[config.mk]
export PLATFORM = asap7
export DESIGN_NAME = cmd_ingress
export DESIGN_NICKNAME = d
export VERILOG_FILES = /design/src/rtl/rpg_cmd_pkg.sv /design/src/rtl/cmd_fifo.sv /design/src/rtl/cmd_ingress.sv
export SDC_FILE = /design/constraint.sdc
export NUM_CORES = 1
export LEC_CHECK = 0
export BUFFER_PORTS_ARGS = -buffer_cell BUFx4_ASAP7_75t_R
export CAP_MARGIN = 40
export CELL_PAD_IN_SITES_DETAIL_PLACEMENT = 0
export CELL_PAD_IN_SITES_GLOBAL_PLACEMENT = 1
export CORE_ASPECT_RATIO = 0.75
export CORE_MARGIN = 1.5
export CORE_UTILIZATION = 40
export CORNER = TC
export CTS_CLUSTER_DIAMETER = 15
export DETAILED_ROUTE_END_ITERATION = 8
export GPL_TIMING_DRIVEN = 0
export PLACE_DENSITY = 0.69
export RECOVER_POWER = 100
export SYNTH_ARGS = -nofsm -noshare
export SYNTH_HDL_FRONTEND = slang
export SYNTH_HIERARCHICAL = 1
export SYNTH_MINIMUM_KEEP_SIZE = 0
export SYNTH_SLANG_ARGS = --single-unit
export TNS_END_PERCENT = 5
[constraint.sdc]
# times in ps, capacitances in fF
create_clock -name clk -period 820 [get_ports clk]
set_clock_uncertainty 10 [all_clocks]
set_input_delay 0 -clock clk [delete_from_list [all_inputs] [get_ports clk]]
set_output_delay 0 -clock clk [all_outputs]
set_load 10 [all_outputs]
[src/rtl/rpg_cmd_pkg.sv]
// Command-word layout, command codes and ingress FSM encoding shared with the engine.
// CMD_REPEAT_EN adds the REPEAT state used to replay move commands.
package rpg_cmd_pkg;

    localparam logic [7:0] CMD_RIGHT    = 8'd1;
    localparam logic [7:0] CMD_LEFT     = 8'd2;
    localparam logic [7:0] CMD_UP       = 8'd3;
    localparam logic [7:0] CMD_DOWN     = 8'd4;
    localparam logic [7:0] CMD_ATTACK   = 8'd5;
    localparam logic [7:0] CMD_RUN      = 8'd6;
    localparam logic [7:0] CMD_NOSHROUD = 8'h10;

    localparam int CODE_LSB = 0;
    localparam int CODE_MSB = 7;
    localparam int RPT_LSB  = 8;
    localparam int RPT_MSB  = 15;

`ifdef CMD_REPEAT_EN
    typedef enum logic [1:0] {ST_IDLE, ST_EVAL, ST_ISSUE, ST_REPEAT} state_t;
`else
    typedef enum logic [1:0] {ST_IDLE, ST_EVAL, ST_ISSUE} state_t;
`endif

    function automatic logic is_move(input logic [7:0] code);
        return (code >= CMD_RIGHT) && (code <= CMD_DOWN);
    endfunction

    // Mode screening of the code alone; the repeat field is judged by the caller.
    function automatic logic code_legal(input logic [7:0] code, input logic combat,
                                        input logic hacks);
        if (is_move(code))
            return !combat;
        if ((code == CMD_ATTACK) || (code == CMD_RUN))
            return combat;
        if (code == CMD_NOSHROUD)
            return hacks;
        return 1'b0;
    endfunction

endpackage

[src/rtl/cmd_fifo.sv]
// Synchronous FIFO with wrap-bit pointers; full/empty/level come straight from the pointers.
module cmd_fifo #(
    parameter int DEPTH = 8,
    parameter int WIDTH = 16
) (
    input  logic                     clk,
    input  logic                     rst_n,
    input  logic                     flush,
    input  logic                     push,
    input  logic [WIDTH-1:0]         din,
    input  logic                     pop,
    output logic [WIDTH-1:0]         dout,
    output logic                     full,
    output logic                     empty,
    output logic [$clog2(DEPTH):0]   level
);
    localparam int AW = $clog2(DEPTH);

    logic [AW:0]      wr_ptr;
    logic [AW:0]      rd_ptr;
    logic [WIDTH-1:0] mem [DEPTH];
    logic             do_push;
    logic             do_pop;

    assign empty   = (wr_ptr == rd_ptr);
    assign full    = (wr_ptr[AW] != rd_ptr[AW]) && (wr_ptr[AW-1:0] == rd_ptr[AW-1:0]);
    assign level   = wr_ptr - rd_ptr;
    assign dout    = mem[rd_ptr[AW-1:0]];
    assign do_push = push && !full && !flush;
    assign do_pop  = pop && !empty && !flush;

    always_ff @(posedge clk or negedge rst_n) begin
        if (!rst_n) begin
            wr_ptr <= '0;
            rd_ptr <= '0;
        end else if (flush) begin
            wr_ptr <= '0;
            rd_ptr <= '0;
        end else begin
            if (do_push)
                wr_ptr <= wr_ptr + (AW+1)'(1);
            if (do_pop)
                rd_ptr <= rd_ptr + (AW+1)'(1);
        end
    end

    always_ff @(posedge clk) begin
        if (do_push)
            mem[wr_ptr[AW-1:0]] <= din;
    end

endmodule

[src/rtl/cmd_ingress.sv]
// Command ingress: buffers raw player commands and offers only mode-legal ones to the engine.
// Define CMD_REPEAT_EN to let move commands carry a repeat count in bits [15:8].
module cmd_ingress
    import rpg_cmd_pkg::*;
#(
    parameter int DEPTH = 8,
    parameter int CNT_W = 8
) (
    input  logic                     clk,
    input  logic                     rst_n,
    input  logic                     in_valid,
    input  logic [15:0]              in_cmd,
    output logic                     in_ready,
    input  logic                     in_combat,
    input  logic                     hacks_en,
    input  logic                     flush,
    output logic                     out_valid,
    output logic [7:0]               out_cmd,
    input  logic                     out_ready,
    output logic [$clog2(DEPTH):0]   level,
    output logic [CNT_W-1:0]         reject_cnt,
    output state_t                   fsm_state
);
    logic [15:0] head;
    logic [15:0] hold;
    logic [7:0]  hold_code;
    logic [7:0]  hold_rpt;
    logic        full;
    logic        empty;
    logic        pop;
    logic        legal;
    state_t      state;
`ifdef CMD_REPEAT_EN
    logic [7:0]  rpt_cnt;
`endif

    assign in_ready  = !full;
    assign pop       = (state == ST_IDLE) && !empty;
    assign hold_code = hold[CODE_MSB:CODE_LSB];
    assign hold_rpt  = hold[RPT_MSB:RPT_LSB];
    assign fsm_state = state;

    cmd_fifo #(.DEPTH(DEPTH), .WIDTH(16)) u_fifo (
        .clk   (clk),
        .rst_n (rst_n),
        .flush (flush),
        .push  (in_valid && in_ready),
        .din   (in_cmd),
        .pop   (pop),
        .dout  (head),
        .full  (full),
        .empty (empty),
        .level (level)
    );

    always_comb begin
        legal = code_legal(hold_code, in_combat, hacks_en);
`ifdef CMD_REPEAT_EN
        if (!is_move(hold_code) && (hold_rpt != 8'd0))
            legal = 1'b0;
`else
        if (hold_rpt != 8'd0)
            legal = 1'b0;
`endif
    end

    // out_valid/out_cmd are offered until a rising edge sees out_ready high; that edge is the
    // single transfer, and neither output changes while the engine holds out_ready low.
    always_ff @(posedge clk or negedge rst_n) begin
        if (!rst_n) begin
            state      <= ST_IDLE;
            hold       <= '0;
            out_valid  <= 1'b0;
            out_cmd    <= '0;
            reject_cnt <= '0;
`ifdef CMD_REPEAT_EN
            rpt_cnt    <= '0;
`endif
        end else if (flush) begin
            state     <= ST_IDLE;
            hold      <= '0;
            out_valid <= 1'b0;
            out_cmd   <= '0;
`ifdef CMD_REPEAT_EN
            rpt_cnt   <= '0;
`endif
        end else begin
            case (state)
                ST_IDLE: begin
                    if (!empty) begin
                        hold  <= head;
                        state <= ST_EVAL;
                    end
                end
                ST_EVAL: begin
                    if (legal) begin
                        out_valid <= 1'b1;
                        out_cmd   <= hold_code;
                        state     <= ST_ISSUE;
`ifdef CMD_REPEAT_EN
                        rpt_cnt   <= is_move(hold_code) ? hold_rpt : 8'd0;
`endif
                    end else begin
                        if (reject_cnt != '1)
                            reject_cnt <= reject_cnt + CNT_W'(1);
                        state <= ST_IDLE;
                    end
                end
                ST_ISSUE: begin
                    if (out_ready) begin
                        out_valid <= 1'b0;
`ifdef CMD_REPEAT_EN
                        state     <= (rpt_cnt != 8'd0) ? ST_REPEAT : ST_IDLE;
`else
                        state     <= ST_IDLE;
`endif
                    end
                end
`ifdef CMD_REPEAT_EN
                ST_REPEAT: begin
                    // Entering combat mid-sequence abandons the rest; not a reject.
                    rpt_cnt <= rpt_cnt - 8'd1;
                    if (in_combat) begin
                        state <= ST_IDLE;
                    end else begin
                        out_valid <= 1'b1;
                        state     <= ST_ISSUE;
                    end
                end
`endif
                default: state <= ST_IDLE;
            endcase
        end
    end

endmodule

==> reports/qor.txt, run 1 <==
H-tree depth -> 4
Die Area -> 440 um^2
DRC viols -> 0
via/cell ratio -> 7.50
post-cts hold buffer count -> 83
final setup fails -> 0
ys async rst share -> 25.1%
wl on M2 -> 1610 um
Clock Sinks -> 171
DP HPWL -> 2380 um
GPL Wtd Cong -> 0.576
Pre-Repair DR Iteration Count -> 4
logic gate share of total power -> 35.0%
sw power -> 0.000290 W
first-pass GRT wire length -> 4930 um
P_int -> 0.000573 W
share of the synthesized area in the top cell type -> 29.0%
Final Cycle Share -> 76.1%
top cell type by total area after synthesis -> DFFHQNx1
critical path class -> register to register
Hold/Removal Path Class -> input port to asynchronous set/reset pin
Cell variety after synth -> 45
Yosys reg bits -> 171
Chip Height -> 18.5 um
DR iter-0 viols -> 293
minimum clock period -> 624 ps
fmax -> 1.60 GHz
total track usage -> 9.09%
Worst-Skew Late Latency -> 88 ps
Placed Instances -> 1,221
syn_area_per_cell -> 0.126 um^2
die width -> 23.7 um
Core Box Area -> 318 um^2
largest net degree at the start of global routing -> 44
ant diodes -> 0
total gr overflow -> 0
synth cell count leaders -> INVx1 (159), DFFHQNx1 (128), AO21x1 (103), OR3x1 (92), OA21x2 (80)
CP Data Arrival Time -> 687 ps
Port Buffers -> 45
Post-CTS Setup Repair Bufs -> 0
Reg-to-Reg End -> u_fifo/mem[7][11]
P per Cell Area -> 5810 nW/um^2
Setup TNS -> 0 ps
simple-gate share of the synthesized area -> 22.3%
Worst Path Required -> 883 ps
Fin. Hold Viols -> 2
CTS resizes -> 0
slew at the pin with the worst max-slew slack -> 233 ps
Worst slew margin -> 27.0%
most common cell in the netlist -> INVx1
post-synthesis adder-cell area fraction -> 0.317%
WL final -> 3350 um
Reg-to-Reg Start -> u_fifo/wr_ptr[1]
row cnt -> 57
Leakage -> 137 nW
Startpoint Class -> register
clock tree from TritonCTS -> built
Root Driver -> BUFx4
VDD IR max -> 0.00182 V
sequential fraction of the synthesis area -> 41.7%
setup slack after layout -> 196 ps
pre-CTS setup slack -> 291 ps
Synth area leaders -> DFFHQNx1 (29%), DFFASRHQNx1 (13%), AO21x1 (7.0%), OA21x2 (6.3%), OR3x1 (6.3%)
YS warnings -> 33
maxcap violations -> 0
status -> finished, violations left
clk buf depth -> 2
total number of vias -> 10,022
RSZ-0062 raised after global routing -> no
WL/cell -> 2.51 um
clock network fraction of total power -> 26.1%
Fin Hold WS -> -2.25 ps
Final nets -> 1,234
via count of the first global-routing pass -> 8,424
wire length on M4 -> 275 um
Seq pwr share -> 38.9%
Syn Inst Count -> 1,021
Compound-Gate Fraction of Synth Area -> 23.3%
Sw Ratio -> 33.6%
M3 WL -> 1430 um
R2R depth -> 15
largest family of logic cells by synthesized area -> compound AO/OA/AOI/OAI gates
area grow syn2layout -> 15.3%
Synth Flop Type -> DFFHQNx1
Antenna Violating Nets Remaining -> 0
I/O pin count -> 47
Post-Syn Area -> 129 um^2
reg2reg setup slack -> 196 ps
fin. max-slew vios -> 0
crit-path max FO -> 10
DR top layer -> M5
crit end category -> register
initial core utilization -> 40.4%
CTS Buf Count -> 17
proportion of layout cells with a drive suffix above 1 -> 34.4%
failing checks -> hold timing
xor-xnor portion of the synthesized cell area -> 0.883%
Non-Filler Instances -> 1,336
clock slew at reported path FFs -> 17 ps
[layout by cell type (no fill, tap or decap), types with 3 or more instances in the layout]
master and count:
AND2x2 7, AND3x1 76, AND4x1 9, AND5x1 5, AO21x1 103, AO31x2 3, AOI221x1 3, BUFx10 17
BUFx12f 4, BUFx2 177, BUFx4 24, BUFx4f 3, BUFx6f 6, DFFASRHQNx1 43, DFFHQNx1 128, INVx1 161
INVx3 4, NAND2x1 83, NOR2x1 26, OA211x2 68, OA21x2 80, OA221x2 7, OAI21x1 8, OR3x1 92
OR4x1 7, OR5x1 6, TIEHIx1 43, XNOR2x2 4
[layer usage]
layer | vias to the layer above | GRT usage [%]
M5 | 0 | 1.29
M7 | - | 0
M3 | 542 | 15.7
M6 | 0 | 0
M2 | 5654 | 25.2
M1 | 3768 | -
M4 | 58 | 2.45
[worst max-delay path, stage by stage, from the launching register on]
cell,delay (ps)
DFFASRHQNx1,69
BUFx2,38
XOR2x2,37
OR4x1,16
BUFx2,37
INVx1,49
BUFx2,51
INVx1,19
AND2x2,24
BUFx2,26
INVx1,22
OR5x1,49
BUFx2,32
NOR2x1,41
BUFx2,48
OA21x2,30
[flip-flops by register name (all words and copies together), names as in the netlist]
name / cells
u_fifo/mem: 128
hold: 16
out_cmd: 8
reject_cnt: 8
u_fifo/rd_ptr: 4
u_fifo/wr_ptr: 4
fsm_state: 2
out_valid: 1
[how the worst max path moves through the flow]
stage	startpoint	endpoint	slack (ps)
after global routing	u_fifo/wr_ptr[1]	u_fifo/mem[7][11]	174
after CTS	u_fifo/wr_ptr[1]	u_fifo/mem[7][11]	290
final	u_fifo/wr_ptr[1]	u_fifo/mem[7][11]	196
after detailed placement	u_fifo/wr_ptr[1]	u_fifo/mem[7][11]	291
after global placement	u_fifo/wr_ptr[1]	u_fifo/mem[4][13]	289
after floorplan	u_fifo/wr_ptr[1]	u_fifo/mem[7][10]	292
[cell type report]
type	instances	area [um^2]
fillers	1730	170
plain buffers	81	7.12
multi-input cells	604	59.8
flip-flops and latches	171	53.6
clock buffers	25	4.94
well taps	114	3.32
tie cells	43	1.88
inverters	163	7.19
repair buffers	128	10.0
clock inverters	7	0.583
[per-stage QoR]
step	instance area, um^2	power [W]	hold WS (ps)	util (%)
3_3_place_gp	138	0.000643	15.6	43.5
5_1_grt	148	0.000888	4.65	46.7
3_5_place_dp	138	0.000643	14.4	43.5
6_report	148	0.000863	-2.25	46.7
2_1_floorplan	131	0.000588	-31.2	-
4_1_cts	150	0.000870	5.04	47.1
[kinds of logic after synthesis]
family | Yosys count
XOR/XNOR | 7
buffers and inverters | 244
adder cells (fa/ha/maj) | 2
AO/OA/AOI/OAI | 280
flip-flops | 171
AND/OR/NAND/NOR | 315
other | 2
[power by group through the flow]
stage | sequential (W) | clock (W) | combinational [W]
after floorplan | 0.000339 | 0 | 0.000249
after global placement | 0.000343 | 0 | 0.000300
after detailed placement | 0.000343 | 0 | 0.000300
after CTS | 0.000336 | 0.000227 | 0.000308
after global routing | 0.000338 | 0.000234 | 0.000316
final | 0.000336 | 0.000225 | 0.000302
(Power assumes the default switching activity.)
==> run 2, diff against run 1 <==
--- a/config.mk
+++ b/config.mk
@@ -16,7 +16,7 @@
 export CTS_CLUSTER_DIAMETER = 15
 export DETAILED_ROUTE_END_ITERATION = 8
 export GPL_TIMING_DRIVEN = 0
-export PLACE_DENSITY = 0.69
+export PLACE_DENSITY = 0.72
 export RECOVER_POWER = 100
 export SYNTH_ARGS = -nofsm -noshare
 export SYNTH_HDL_FRONTEND = slang
==> constraint.sdc (replaced) <==
# times in ps, capacitances in fF
create_clock -name clk -period 510 [get_ports clk]
set_clock_uncertainty 10 [all_clocks]
set_input_delay 0 -clock clk [delete_from_list [all_inputs] [get_ports clk]]
set_output_delay 0 -clock clk [all_outputs]
set_load 10 [all_outputs]
==> run 2 against run 1 <==
  * The run now ends clean
  * Power up 63%
  * Core utilization up 0.78 points
  * Sequential power up 60%
  * Design area up 1.7%
  * Hold slack better by 9.4 ps
  * First-iteration DRC count down 20%
  * Via count up 1.3%
  * Worst setup slack worse by 200 ps
  * Global-route usage about the same
  * Largest cell class unchanged
  * Largest power group unchanged
==> reports/qor.txt, run 2 (synthesis gave the netlist of run 1 again) <==
status -> complete, no violations
I/O pin count -> 47 (unchanged)
Setup TNS -> 0 ps (unchanged)
DR iter-0 viols -> 233 (-20%)
Final Cycle Share -> 100% (+24 points)
RSZ-0062 raised after global routing -> yes
Buf/Inv on CP -> 7 (-2)
Worst slew margin -> 29.6% (+2.5 points)
Chip Height -> 18.5 um (unchanged)
Core Box Area -> 318 um^2 (unchanged)
crit-path max cell delay -> 62 ps (-7 ps)
fin. max-slew vios -> 0 (unchanged)
reg2reg setup slack -> 0.2 ps (-196 ps)
total gr overflow -> 0 (unchanged)
Fin. Hold Viols -> 0 (-2)
crit-path leading delay family -> buffers and inverters
Non-Filler Instances -> 1,344 (+0.60%)
minimum clock period -> 510 ps (-114 ps)
Final nets -> 1,242 (+0.65%)
total number of vias -> 10,155 (+1.3%)
total track usage -> 9.04% (-0.048 points)
DP HPWL -> 2330 um (-2.0%)
origin of the worst setup path -> u_fifo/wr_ptr[1]
area grow syn2layout -> 17.3%
DR top layer -> M6
Reg-to-Reg Start -> u_fifo/wr_ptr[1]
proportion of layout cells with a drive suffix above 1 -> 35.7% (+1.3 points)
slowest cell on the critical path -> DFFASRHQNx1
CTS Buf Count -> 17 (unchanged)
clk buf depth -> 2 (unchanged)
first-pass GRT wire length -> 4940 um (+0.22%)
Pre-Repair DR Iteration Count -> 4 (unchanged)
Clock Sinks -> 171 (unchanged)
fillcell total -> 1,753 (+1.3%)
Placed Instances -> 1,221 (unchanged)
die width -> 23.7 um (unchanged)
crit-path cells -> BUFx3 > XOR2x2 > OR4x1 > BUFx10 > INVx8 > BUFx3 > INVx2 > AND2x2 > BUFx2 > AND5x1 > NAND2x2 > BUFx2 > AO21x1
crit-path max FO -> 10 (unchanged)
row cnt -> 57 (unchanged)
slew at the pin with the worst max-slew slack -> 225 ps (-8.12 ps)
Startpoint Class -> register
Leakage -> 142 nW (+4.0%)
CP Depth -> 13 (-2)
Antenna Violating Nets Remaining -> 0 (unchanged)
GPL Wtd Cong -> 0.577 (about the same)
P per Cell Area -> 9310 nW/um^2 (+60%)
VDD IR max -> 0.00317 V (+74%)
M3 WL -> 1430 um (about the same)
WL final -> 3320 um (-0.84%)
wl on M2 -> 1550 um (-3.5%)
largest net degree at the start of global routing -> 44 (unchanged)
via/cell ratio -> 7.56 (+0.72%)
Hold Path Stages -> 6
ant diodes -> 0 (unchanged)
R2R depth -> 13 (-2)
clock slew at reported path FFs -> 19 ps (+2 ps)
initial core utilization -> 40.4% (unchanged)
clock tree from TritonCTS -> built
commonest non-fill, non-tap cell in the layout -> BUFx2
DRC viols -> 0 (unchanged)
crit end category -> register
max reg flops -> 128 (unchanged)
fmax -> 1.96 GHz (+22%)
Hold/Removal Path Class -> input port to register
Reg-to-Reg End -> u_fifo/mem[3][9]
wire length on M4 -> 304 um (+11%)
Root Driver -> BUFx4
CP endpoint -> u_fifo/mem[3][9]
WL/cell -> 2.47 um (-1.4%)
post-layout util -> 47.4% (+0.78 points)
Port Buffers -> 45 (unchanged)
via count of the first global-routing pass -> 8,557 (+1.6%)
Worst-Skew Late Latency -> 88 ps (about the same)
CP Data Arrival Time -> 572 ps (-115 ps)
Die Area -> 440 um^2 (unchanged)
Worst Path Required -> 572 ps (-311 ps)
H-tree depth -> 4 (unchanged)
final setup fails -> 0 (unchanged)
commonest non-fill, non-tap cells in the layout -> BUFx2 (162), INVx1 (158), DFFHQNx1 (128), AO21x1 (103), OR3x1 (92)
maxcap violations -> 0 (unchanged)
critical path class -> register to register
## run 2: changes by cell type in the layout (fill, tap and decap cells not counted), sizes merged
cell,before,now
CKINVDC,0,1
BUF,234,241
## run 2: worst min-delay path by stage
stage,from,end,slack (ps)
3_3_place_gp,rst_n,reject_cnt[7],15
3_5_place_dp,rst_n,reject_cnt[7],16
4_1_cts,in_cmd[12],u_fifo/mem[2][12],2
6_report,in_cmd[14],u_fifo/mem[1][14],7
5_1_grt,in_cmd[14],u_fifo/mem[1][14],3
2_1_floorplan,rst_n,fsm_state[0],-31
## run 2: area by class of cell
cell class	count	area, um^2	share of cell area, %
Clock buffer	24	5.04	3.34
Sequential cell	171	53.6	35.5
Inverter	163	7.30	4.84
Buffer	79	7.42	4.92
Tap cell	114	3.32	2.20
Tie cell	43	1.88	1.25
Timing Repair Buffer	138	11.1	7.35
Clock inverter	8	0.991	0.657
Multi-Input combinational cell	604	60.3	39.9
## run 2: worst register-to-register path: cells and delay by family (launching register included)
family                    cells  stage delay (ps)
DFF                           1               62
buffers and inverters         7              206
xor gates and xnor gates      1               30
AOI/OAI and AO/OA             1               29
and+or+nand+nor               4              159
## run 2: layer usage
| layer | GRT usage [%] | vias up |
|---|---|---|
| M3 | 15.7 | 610 |
| M5 | 1.22 | 2 |
| M7 | 0 | - |
| M1 | - | 3784 |
| M2 | 24.8 | 5700 |
| M4 | 2.70 | 59 |
| M6 | 0 | 0 |
## run 2: repair_timing
action	4_1_cts	5_1_grt
hold endpoints to repair	208	2
hold buffers	82	2
pin swaps	1	4
endpoints found under the setup margin	69	92
resized for setup	4	8
setup buffers	1	8
## run 2: stage by stage
stage	power (W)	worst slack (ps)	hold WS (ps)	area, um^2
final	0.00141	0.183	7.14	151
after global routing	0.00145	-12.3	2.76	151
after CTS	0.00141	1.04	2.29	150
after detailed placement	0.00103	-21.0	15.9	138
after global placement	0.00103	-20.1	15.1	138
after floorplan	0.000945	9.07	-31.2	131
## run 2: where the power goes
part	internal (W)	total (W)	switching (W)
sequential	0.000490	0.000539	0.0000487
clock	0.000215	0.000380	0.000165
combinational	0.000227	0.000487	0.000260
total	0.000933	0.00141	0.000473
